`src/rtl/lsu_pkg.sv`:
```
// Shared encodings for the load/store unit: access sizes and FSM states.
package lsu_pkg;
    localparam logic [1:0] SZ_BYTE = 2'd0;
    localparam logic [1:0] SZ_HALF = 2'd1;
    localparam logic [1:0] SZ_WORD = 2'd2;

    typedef enum logic [1:0] {S_IDLE, S_ACCESS, S_MERGE, S_RESP} lsu_state_t;
endpackage

```
`src/rtl/lsu_lane.sv`:
```
// Little-endian lane logic: load extract/extend and sub-word store merge.
module lsu_lane
    import lsu_pkg::*;
(
    input  logic [1:0]  size_i,
    input  logic [1:0]  off_i,
    input  logic        uns_i,
    input  logic [31:0] rdata_i,
    input  logic [31:0] wdata_i,
    input  logic [31:0] old_i,
    output logic [31:0] load_o,
    output logic [31:0] merge_o
);
    logic [7:0]  b;
    logic [15:0] h;

    always_comb begin
        b       = rdata_i[{off_i, 3'b000} +: 8];
        h       = rdata_i[{off_i[1], 4'b0000} +: 16];
        load_o  = rdata_i;
        merge_o = wdata_i;
        case (size_i)
            SZ_BYTE: begin
                load_o  = {{24{b[7] & ~uns_i}}, b};
                merge_o = old_i;
                merge_o[{off_i, 3'b000} +: 8] = wdata_i[7:0];
            end
            SZ_HALF: begin
                load_o  = {{16{h[15] & ~uns_i}}, h};
                merge_o = old_i;
                merge_o[{off_i[1], 4'b0000} +: 16] = wdata_i[15:0];
            end
            default: ;
        endcase
    end
endmodule

```
`src/rtl/load_store_unit.sv`:
```
// Memory-stage load/store unit in front of a word-addressed dmem; sub-word
// stores are done as read-modify-write over ACCESS and MERGE.
module load_store_unit
    import lsu_pkg::*;
#(
    parameter int MEM_WORDS = 256
) (
    input  logic        clk,
    input  logic        reset,
    input  logic        req_valid,
    output logic        req_ready,
    input  logic        req_write,
    input  logic [1:0]  req_size,
    input  logic        req_unsigned,
    input  logic [31:0] req_addr,
    input  logic [31:0] req_wdata,
    output logic        resp_valid,
    input  logic        resp_ready,
    output logic [31:0] resp_rdata,
    output logic        resp_error,
    output logic [31:0] mem_address,
    output logic [31:0] mem_writeData,
    output logic        mem_memWrite,
    output logic        mem_memRead,
    input  logic [31:0] mem_readData
);
    lsu_state_t  state_q;
    logic        write_q, uns_q, err_q;
    logic [1:0]  size_q;
    logic [31:0] addr_q, wdata_q, old_q, rdata_q;
    logic [31:0] load_w, merge_w;
    logic        req_err, in_acc, in_merge, word_st;

    // Upper address bits are range-checked, never truncated into the array.
    assign req_err = (req_size == 2'd3)
                  || (req_size == SZ_HALF && req_addr[0])
                  || (req_size == SZ_WORD && req_addr[1:0] != 2'b00)
                  || ({2'b00, req_addr[31:2]} >= 32'(MEM_WORDS));

    lsu_lane u_lane (
        .size_i  (size_q),
        .off_i   (addr_q[1:0]),
        .uns_i   (uns_q),
        .rdata_i (mem_readData),
        .wdata_i (wdata_q),
        .old_i   (old_q),
        .load_o  (load_w),
        .merge_o (merge_w)
    );

    always_ff @(posedge clk or posedge reset) begin
        if (reset) begin
            state_q <= S_IDLE;
            write_q <= 1'b0;
            uns_q   <= 1'b0;
            err_q   <= 1'b0;
            size_q  <= SZ_BYTE;
            addr_q  <= '0;
            wdata_q <= '0;
            old_q   <= '0;
            rdata_q <= '0;
        end else begin
            case (state_q)
                S_IDLE: if (req_valid) begin
                    write_q <= req_write;
                    size_q  <= req_size;
                    uns_q   <= req_unsigned;
                    addr_q  <= req_addr;
                    wdata_q <= req_wdata;
                    err_q   <= req_err;
                    rdata_q <= '0;
                    state_q <= req_err ? S_RESP : S_ACCESS;
                end
                S_ACCESS: begin
                    if (!write_q) begin
                        rdata_q <= load_w;
                        state_q <= S_RESP;
                    end else if (size_q == SZ_WORD) begin
                        state_q <= S_RESP;
                    end else begin
                        old_q   <= mem_readData;
                        state_q <= S_MERGE;
                    end
                end
                S_MERGE: state_q <= S_RESP;
                S_RESP:  if (resp_ready) state_q <= S_IDLE;
                default: state_q <= S_IDLE;
            endcase
        end
    end

    // Strobes decode only registered state, so reset clears them asynchronously
    // and address/data (from registers) are stable while they are high.
    assign in_acc   = (state_q == S_ACCESS);
    assign in_merge = (state_q == S_MERGE);
    assign word_st  = in_acc && write_q && (size_q == SZ_WORD);

    assign req_ready     = (state_q == S_IDLE);
    assign resp_valid    = (state_q == S_RESP);
    assign resp_rdata    = resp_valid ? rdata_q : '0;
    assign resp_error    = resp_valid && err_q;
    assign mem_memRead   = in_acc && (!write_q || size_q != SZ_WORD);
    assign mem_memWrite  = word_st || in_merge;
    assign mem_address   = (in_acc || in_merge) ? {2'b00, addr_q[31:2]} : '0;
    assign mem_writeData = in_merge ? merge_w : (word_st ? wdata_q : '0);
endmodule

```
`config.mk`:
```
export PLATFORM = asap7
export DESIGN_NAME = load_store_unit
export DESIGN_NICKNAME = d
export VERILOG_FILES = /design/src/rtl/lsu_pkg.sv /design/src/rtl/lsu_lane.sv /design/src/rtl/load_store_unit.sv
export SDC_FILE = /design/constraint.sdc
export NUM_CORES = 1
export LEC_CHECK = 0
export BUFFER_PORTS_ARGS = -buffer_cell BUFx2_ASAP7_75t_R
export CORE_ASPECT_RATIO = 2
export CORE_MARGIN = 1
export CORE_UTILIZATION = 59
export CORNER = TC
export CTS_CLUSTER_DIAMETER = 8
export DETAILED_ROUTE_END_ITERATION = 7
export HOLD_SLACK_MARGIN = 5.0
export PLACE_DENSITY = 0.94
export REMOVE_ABC_BUFFERS = 1
export SLEW_MARGIN = 40
export SYNTH_ARGS = -nofsm -noshare
export SYNTH_HDL_FRONTEND = slang
export SYNTH_SLANG_ARGS = --single-unit
```
`constraint.sdc`:
```
# times in ps, capacitances in fF
create_clock -name clk -period 660 [get_ports clk]
set_clock_uncertainty 15 [all_clocks]
set_input_delay 0 -clock clk [delete_from_list [all_inputs] [get_ports clk]]
set_output_delay 0 -clock clk [all_outputs]
set_load 0.5 [all_outputs]
```
==> results of run 1 <==
[worst max-delay path, stage by stage (launching register included)]
cell	delay [ps]
DFFASRHQNx1	108
INVx1	78
OR5x1	85
AO21x2	72
OAI22x1	30
BUFx2	26
[cell usage in the layout, fill, tap and decap left out, types with 7 or more instances in the layout]
cell / count
OA22x2: 7
OR3x1: 12
BUFx10: 18
OR2x2: 8
AND3x1: 15
INVx1: 33
NAND2x1: 102
DFFASRHQNx1: 135
NOR2x1: 48
AO221x1: 22
BUFx2: 736
INVx3: 7
AO21x1: 36
TIEHIx1: 135
OAI22x1: 39
OA21x2: 122
AND2x2: 38
OAI21x1: 19
OR4x1: 7
[final cells by class]
class | count | share of cell area (%)
Multi-Input combinational cell | 503 | 29.4
Tie cell | 137 | 3.39
Tap cell | 142 | 2.34
Timing Repair Buffer | 753 | 32.1
Clock buffer | 22 | 2.43
Inverter | 37 | 0.990
Sequential cell | 135 | 29.0
Clock inverter | 10 | 0.454
[kinds of logic after synthesis]
kind of cell	Yosys count	synth area share, %
other	2	0.0796
buffers and inverters	94	6.16
and+or+nand+nor	238	19.4
AOI/OAI and AO/OA	264	27.7
xor gates and xnor gates	1	0.146
DFF	135	46.6
[metrics by stage]
step	util, %	cells
6_report	95.9	1739
5_1_grt	95.9	1739
4_1_cts	83.4	1442
3_5_place_dp	71.0	1167
3_3_place_gp	70.7	1162
2_1_floorplan	-	812
[power by group through the flow]
| stage | Sequential (mW) | Clock, mW | Combinational [mW] |
|---|---|---|---|
| CTS | 0.541 | 0.241 | 0.883 |
| floorplan | 0.538 | 0 | 0.566 |
| finish | 0.556 | 0.249 | 1.02 |
| global route | 0.558 | 0.254 | 1.04 |
| detailed placement | 0.546 | 0 | 0.780 |
| global placement | 0.543 | 0 | 0.766 |
[state kept, by name, summed over array words and instances (netlist names)]
| name | cells |
|---|---|
| old_q | 32 |
| uns_q | 1 |
| rdata_q | 32 |
| err_q | 1 |
| addr_q | 32 |
| wdata_q | 32 |
| size_q | 2 |
| write_q | 1 |
| state_q | 2 |
[routing by layer]
| metal | track usage, % | share of wire (%) |
|---|---|---|
| M5 | 7.26 | 9.9 |
| M2 | 28.0 | 22 |
| M4 | 4.92 | 15 |
| M7 | 0 | 0.13 |
| M3 | 35.6 | 53 |
| M6 | 0 | 0.021 |
[worst max path at each step]
stage | startpoint | endpoint | slack (ps) | cells after the start
after floorplan | size_q[1] | old_q[0] | 140 | 5
after global placement | size_q[0] | mem_writeData[31] | 235 | 5
after detailed placement | size_q[0] | mem_writeData[28] | 267 | 5
after CTS | size_q[0] | mem_writeData[28] | 174 | 5
after global routing | size_q[0] | mem_writeData[30] | 138 | 5
final | size_q[0] | mem_writeData[30] | 141 | 5
==> results by group, run 1 <==
Outcome
  • Run status: finished with violations
  • Failing checks: negative hold slack

Synth
  • Cells after synthesis: 734
  • Synthesis Warnings: 1
  • Post-synth top cells: DFFASRHQNx1 (135), OA21x2 (122), NAND2x1 (102)
  • Post-synth top area cell: DFFASRHQNx1
  • Netlist Area Pre-Place: 110 sq um
  • Seq cells post-synth: 135
  • Syn_area_per_cell: 0.150 sq um
  • Post-synth top area share: 46.6%
  • Synth area leaders: DFFASRHQNx1 (47%), OA21x2 (11%), NAND2x1 (8.1%)
  • Async set-reset flop share out of synthesis: 100%
  • Synth cell types: 34
  • Seq/Total Area, Yosys: between 40 and 50%
  • Top_reg_cell synth: DFFASRHQNx1
  • Count leader, synth: DFFASRHQNx1

Die
  • Die X: about 12 um
  • I/O Pins: 205
  • Row Count: 71
  • Core Region: 184 sq um
  • Die area: 248 sq um
  • Initial Util: between 50% and 60%
  • DIE HEIGHT: roughly 21 um

Timing
  • Final setup margin: 141 ps
  • Final Hold Viols: 22
  • Max transition margin: between 30% and 40%
  • Fmax: 1930 MHz
  • Fin. max-slew vios: 0
  • RSZ-0062 raised after global routing: no
  • Setup_tns: 0 ps
  • # setup viols final: 0
  • Tcrit/Tclk final: roughly four fifths
  • Slew @ Worst Pin: 195 ps
  • Hold slack: -25.5 ps
  • Final min period: 519 ps

Place
  • Post-DP Area: 131 sq um
  • Gpl congestion: about 0.6
  • Post-DP HPWL: 2080 um
  • IO Port Bufs: 202
  • Placement Setup Slack: 267 ps

Clock network
  • Hold_buf cts: 243
  • Clock tree buffer depth: 2
  • CTS Buf Count: 17
  • Root buffer cell: BUFx4
  • Skew-Pair Late Insertion Delay: 88 ps
  • CTS tree: built
  • CTS clk-pin slew, worst paths: 17 ps
  • Resized Gates After CTS: 0
  • Post-CTS Setup Inserts: 0
  • CTS H-tree depth: 4
  • Clk sinks: ~140

Setup path
  • Required time of the critical path: 645 ps
  • Reg-to-reg slack, setup: 211 ps
  • Worst Setup End Kind: output port
  • Worst R2R Start: size_q[1]
  • FF-to-FF path depth: 10
  • Crit-path max FO: 16
  • Arrival time at the worst endpoint: 504 ps
  • Worst R2R End: old_q[2]
  • Worst setup path category: flop to output port
  • CP Launch Type: flop

Routing
  • Final WL: 4660 um
  • DR WL M4: 694 um
  • Routed wire per std cell: 2.68 um
  • Total iterations of the first detailed-routing run: 4
  • Residual DRC: 0
  • Post-route ant nets: 0
  • Via count: around 13000
  • Vias per inst: 7.39
  • M3 WL: 2480 um
  • DRT iter0 DRCs: 326
  • Routed length on M2: 1010 um

Pwr
  • Switching power: 0.719 mW
  • Combinational share of power: around 56%
  • Sequential share of power: 30.5%
  • Switching Fraction: 39.5%
  • Final Power: about 1.8 mW
  • Pleak: 136 nW
  • Pwr Density: between 10000 and 15000 nW/um^2
  • Max IR drop VDD: approximately 4.5 mV
  • Clock power share: 13.7%
  • P_int: about 1.1 mW

Global routing
  • Number of global-route vias before repair: around 9500
  • Total global routing overflow: 0
  • GRT Util Overall: 15.6%
  • First-pass GRT wire length: 4860 um
  • Largest net degree at the start of global routing: 74

Layout
  • Fill count: 357
  • Final #Nets: 1688
  • Layout cell share with drive strength beyond 1: 61.4%
  • Area grow syn2layout: 60.8%
  • Reg area: between 50 and 60 sq um
  • Finished Cell Area: 177 sq um
  • Antenna diodes: 0
  • Area of the multi-input gates: 51.9 sq um

Hold path
  • Worst Hold Class: input port to flop
  • WHS Endpoint: addr_q[17]
  • HP Start: req_addr[17]
  • Hold Path Depth: 5

Run
  • # Max-Cap Violations: 0
No activity file was read; power rests on OpenSTA's default activity.
==> inputs of run 2 (changes only) <==
- CORE_UTILIZATION: 59 -> 55
- PLACE_DENSITY: 0.94 -> 0.89
- clock period: 660 -> 500 ps (I/O delays scaled with it)
==> results by group, run 2 (synthesis results as in run 1) <==
Outcome
  • Run status: finished with violations
  • Failing checks: negative hold slack

Timing
  • Fin. max-slew vios: 0 (unchanged)
  • Setup_tns: 0 ps (unchanged)
  • Tcrit/Tclk final: 90.6%
  • Slew @ Worst Pin: 187 ps (-8.14 ps)
  • Final min period: roughly 450 ps
  • # setup viols final: 0 (unchanged)
  • Final Hold Viols: 11 (-50%)
  • Max transition margin: 41.6% (+2.5 points)
  • Fmax: 2210 MHz
  • RSZ-0062 raised after global routing: no
  • Hold slack: -24.7 ps (+0.848 ps)
  • Final setup margin: 46.8 ps (-94.0 ps)

Global routing
  • Total global routing overflow: 0 (unchanged)
  • GRT Util Overall: 14.3% (-1.3 points)
  • Largest net degree at the start of global routing: 65 (-12%)
  • Number of global-route vias before repair: 9324 (-2.0%)
  • First-pass GRT wire length: 4800 um (-1.3%)

Setup path
  • WP buf/inv: 2 (unchanged)
  • Worst Setup End Kind: output port
  • Worst setup path category: flop to output port
  • Required time of the critical path: 485 ps (-160 ps)
  • Arrival time at the worst endpoint: 438 ps (-66 ps)
  • CP Launch Type: flop
  • Critical path's top delay family: compound AO/OA/AOI/OAI gates
  • Slowest-stage cell, CP: DFFASRHQNx1
  • CP max stage delay: 95 ps (-13 ps)
  • Crit-path max FO: 18 (+2)
  • Cell breakdown of the critical path: INVx4, OR3x1, AO21x1, OAI22x1, BUFx2

Place
  • Placement Setup Slack: 122 ps (-145 ps)
  • IO Port Bufs: 202 (unchanged)
  • Post-DP Area: 132 sq um (+0.77%)
  • Post-DP HPWL: 2140 um (+3.0%)
  • Gpl congestion: 0.621 (+3.1%)

Die
  • DIE HEIGHT: 22.0 um (+3.2%)
  • I/O Pins: 205 (unchanged)
  • Initial Util: 56.1% (-3.5 points)
  • Die area: 264 sq um (+6.3%)
  • Die X: 12.0 um (+3.0%)
  • Core Region: 196 sq um (+6.3%)
  • Row Count: 73 (+2.8%)

Layout
  • Area grow syn2layout: 60.6%
  • Commonest cells after routing, fill and taps aside: BUFx2 (736), DFFASRHQNx1 (135), TIEHIx1 (135)
  • Layout cell share with drive strength beyond 1: 61.2% (-0.19 points)
  • Finished Cell Area: 176 sq um (-0.14%)
  • Antenna diodes: 0 (unchanged)
  • Fin util: 90.1% (-5.8 points)
  • Final #Nets: 1685 (-0.18%)
  • Commonest non-fill, non-tap cell in the layout: BUFx2

Pwr
  • Max IR drop VDD: 6.33 mV (+40%)
  • Pwr Density: 13500 nW/um^2 (+31%)
  • Pleak: 136 nW (about the same)
  • Final Power: 2.38 mW (+30%)

Routing
  • Total iterations of the first detailed-routing run: 4 (unchanged)
  • Vias per inst: 7.03 (-5.0%)
  • Post-route ant nets: 0 (unchanged)
  • Routed wire per std cell: 2.48 um (-7.5%)
  • DRT iter0 DRCs: 316 (-3.1%)
  • Via count: 12189 (-5.2%)
  • Residual DRC: 0 (unchanged)
  • Final WL: 4300 um (-7.7%)

Clock network
  • Root buffer cell: BUFx4
  • Clock tree buffer depth: 2 (unchanged)
  • Skew-Pair Late Insertion Delay: 86 ps (about the same)
  • Clk sinks: 135 (unchanged)
  • CTS clk-pin slew, worst paths: 16 ps (-2 ps)
  • CTS H-tree depth: 4 (unchanged)
  • CTS tree: built
  • Post-CTS Setup Inserts: 0 (unchanged)
  • CTS Buf Count: 17 (unchanged)

Hold path
  • Worst Hold Class: input port to flop

Run
  • # Max-Cap Violations: 0 (unchanged)
-- run 2: power by group --
part	total (mW)	internal (mW)	leakage, nW	switching, mW
clock network	0.328	0.202	7.36	0.126
logic	1.31	0.714	104	0.597
registers	0.736	0.555	24.8	0.181
total	2.38	1.47	136	0.904
-- run 2: path summary, 6_finish.rpt --
| path | slack, ps | to | start | cells past startpoint |
|---|---|---|---|---|
| setup reg to reg | 75 | old_q[12] | size_q[1] | 9 |
| setup / recovery | 47 | mem_writeData[2] | size_q[1] | 5 |
| max in group asynchronous | 277 | rdata_q[1] | reset | 10 |
| hold / removal | -25 | addr_q[13] | req_addr[13] | 5 |
| hold reg to reg | 45 | rdata_q[0] | rdata_q[0] | 1 |
| min in group asynchronous | 28 | addr_q[22] | reset | 8 |
-- run 2: timing repair --
item                                   CTS  global route
gates resized for setup                  0             0
hold buffers                           243           290
endpoints found under the hold margin  270           135
-- run 2: layout make-up --
type                       count  area, sq um
timing repair buffer         750         56.4
inverter                      37         1.76
fill                         574         19.4
clock buffer                  26         4.96
sequential                   135         51.2
tie                          137         5.99
clock inverter                 1       0.0729
multi-input combinational    503         51.9
tap                          146         4.26
-- run 2: tightest hold or removal path: stages --
cell and delay (ps):
BUFx2 15, BUFx2 17, BUFx2 19, OA21x2 23, BUFx2 17
-- run 2: per-stage QoR --
stage                     hold slack [ps]  cells
final                               -24.7   1735
after global routing                -27.4   1735
after CTS                           -74.3   1443
after detailed placement            -2.88   1173
after global placement               12.1   1169
after floorplan                     -4.33    812
-- run 2: metal layers --
layer	global-route usage [%]	wire length [um]
M2	25.7	1040
M3	32.8	2350
M4	5.26	561
M5	5.88	330
M6	0	1
M7	0	13
==> inputs of run 3 (changes only) <==
- ABC_AREA: default -> 1
- CORE_UTILIZATION: 55 -> 57
- PLACE_DENSITY: 0.89 -> 0.9
==> results by group, run 3 <==
Outcome
  • Run status: complete, no violations

Setup path
  • Arrival time at the worst endpoint: 455 ps (+17 ps)
  • CP startpoint: addr_q[0]
  • Worst R2R Start: size_q[1]
  • CP Launch Type: flop
  • Worst Setup End Kind: output port
  • Required time of the critical path: 485 ps (about the same)
  • Crit-path max FO: 11 (-7)
  • Worst setup path category: flop to output port

Timing
  • Setup_tns: 0 ps (unchanged)
  • RSZ-0062 raised after global routing: no
  • Max transition margin: 41.3% (-0.31 points)
  • Fmax: 2130 MHz (-3.6%)
  • Slew @ Worst Pin: 188 ps (+1.00 ps)
  • # setup viols final: 0 (unchanged)
  • Final Hold Viols: 0 (-11)
  • Hold slack: 8.76 ps (+33.4 ps)
  • Fin. max-slew vios: 0 (unchanged)
  • Tcrit/Tclk final: 94.0% (+3.4 points)
  • Final min period: 470 ps (+16.9 ps)

Clock network
  • CTS Buf Count: 17 (unchanged)
  • Clock tree buffer depth: 2 (unchanged)
  • Clk sinks: 135 (unchanged)
  • CTS tree: built
  • Skew-Pair Late Insertion Delay: 88 ps (+2 ps)
  • Post-CTS Setup Inserts: 0 (unchanged)
  • CTS H-tree depth: 4 (unchanged)
  • CTS clk-pin slew, worst paths: 17 ps (about the same)
  • Resized Gates After CTS: 0 (unchanged)
  • Root buffer cell: BUFx4

Place
  • IO Port Bufs: 202 (unchanged)
  • Post-DP HPWL: 2420 um (+13%)
  • Gpl congestion: 0.611 (-1.6%)
  • Post-DP Area: 152 sq um (+15%)

Pwr
  • Pwr Density: 12900 nW/um^2 (-4.4%)
  • Pleak: 151 nW (+11%)
  • Max IR drop VDD: 7.67 mV (+21%)

Routing
  • Routed wire per std cell: 2.54 um (+2.6%)
  • Post-route ant nets: 0 (unchanged)
  • Via count: 14502 (+19%)
  • M3 WL: 2880 um (+22%)
  • Routed length on M2: 1180 um (+14%)
  • Final WL: 5220 um (+22%)
  • DRT iter0 DRCs: 293 (-7.3%)
  • Total iterations of the first detailed-routing run: 4 (unchanged)
  • Residual DRC: 0 (unchanged)
  • Vias per inst: 7.06 (+0.50%)
  • DR WL M4: 707 um (+26%)

Layout
  • Commonest cells after routing, fill and taps aside: BUFx2 (779), NOR2x1 (162), DFFASRHQNx1 (135), TIEHIx1 (135), AO21x1 (117)
  • Final #Nets: 1993 (+18%)
  • Finished Cell Area: 199 sq um (+13%)
  • Fin util: 89.0% (-1.1 points)
  • Antenna diodes: 0 (unchanged)
  • Layout cell share with drive strength beyond 1: 49.6% (-12 points)
  • Reg area: 51.2 sq um (unchanged)
  • Commonest non-fill, non-tap cell in the layout: BUFx2
  • Area grow syn2layout: 53.4%
  • Fill count: 598 (+4.2%)
  • Area of the multi-input gates: 67.8 sq um (+31%)

Synth
  • Async set-reset flop share out of synthesis: 100% (unchanged)
  • Post-synth top area cell: DFFASRHQNx1
  • Synth cell types: 32 (-5.9%)
  • Post-synthesis compound-gate area fraction: 24.3% (-3.4 points)
  • Synth area leaders: DFFASRHQNx1 (39%), NOR2x1 (11%), AO21x1 (7.9%)
  • Cells after synthesis: 1006 (+37%)
  • Syn_area_per_cell: 0.129 sq um (-14%)
  • Seq cells post-synth: 135 (unchanged)
  • Count leader, synth: NOR2x1
  • Seq/Total Area, Yosys: 39.4% (-7.2 points)
  • Largest family of logic cells by synthesized area: simple AND/OR/NAND/NOR gates
  • Synthesis Warnings: 1 (unchanged)
  • Adder-cell share of the synthesized area: 0% (unchanged)
  • Top_reg_cell synth: DFFASRHQNx1
  • Xor and xnor area share after synthesis: 0% (-0.15 points)
  • Post-synth top area share: 39.4% (-7.2 points)
  • Simple-Gate Fraction of Synth Area: 27.9% (+8.5 points)
  • Netlist Area Pre-Place: 130 sq um (+18%)
  • Post-synth top cells: NOR2x1 (162), DFFASRHQNx1 (135), AO21x1 (117)

Hold path
  • HP Start: req_wdata[22]
  • Worst Hold Class: input port to flop

Die
  • Core Region: 224 sq um (+14%)
  • Initial Util: 58.0% (+1.9 points)
  • I/O Pins: 205 (unchanged)
  • Die area: 296 sq um (+12%)
  • DIE HEIGHT: 23.3 um (+6.2%)
  • Row Count: 78 (+6.8%)
  • Die X: 12.7 um (+5.7%)

Global routing
  • Number of global-route vias before repair: 11141 (+19%)
  • GRT Util Overall: 14.7% (+0.37 points)
  • First-pass GRT wire length: 5550 um (+16%)
  • Largest net degree at the start of global routing: 139 (+110%)
  • Total global routing overflow: 0 (unchanged)

Run
  • # Max-Cap Violations: 0 (unchanged)
## run 3: path summary, 6_finish.rpt
check	depth (start not counted)	slack (ps)	end
worst min register to register	1	44	rdata_q[4]
min in group asynchronous	8	20	err_q
worst min-delay path	7	9	wdata_q[22]
worst max register to register	7	80	old_q[15]
worst max-delay path	8	30	mem_writeData[15]
max in group asynchronous	10	308	wdata_q[8]
## run 3: what timing repair did
action	CTS	global route
setup endpoints to repair	0	0
hold buffers	297	277
endpoints found under the hold margin	270	135
## run 3: cells by family (layout without fill, tap and decap cells)
group           Yosys count  in the layout
simple gates            394            394
compound gates          293            293
buf+inv                 182            939
flops                   135            135
other cells               2            137
## run 3: layout make-up
type,instances,share of cell area (%)
Clock buffer,25,2.24
Clock inverter,3,0.110
Multi-Input combinational cell,687,34.0
Tie cell,137,3.01
Timing Repair Buffer,796,30.0
Sequential cell,135,25.7
Tap cell,156,2.28
Inverter,115,2.66
## run 3: metal layers
layer  global-route usage (%)  vias to the layer above  share of wire [%]
M2                       26.1                     7323                 23
M1                          -                     4835                  -
M4                       4.75                      412                 14
M5                       5.21                        2                8.6
M6                          0                        2                  0
M3                       35.0                     1928                 55
M7                          0                        -              0.096
## run 3: report_power, final
part	switching (mW)	internal [mW]
sequential	0.172	0.507
combinational	0.875	0.697
clock	0.132	0.181
## run 3: per-stage QoR
step	setup WS [ps]	total power [mW]	instances
final	29.9	2.56	2054
after global routing	24.1	2.60	2054
after CTS	52.7	2.36	1775
after detailed placement	129	1.89	1450
after global placement	137	1.87	1446
after floorplan	-606	1.63	1074
## run 3: critical path, cell delays in order (launching register included)
cell,delay [ps]
DFFASRHQNx1,88
INVx4,29
NAND2x1,69
INVx1,65
NAND2x1,28
AND3x1,31
AOI21x1,12
OAI21x1,14
BUFx2,21
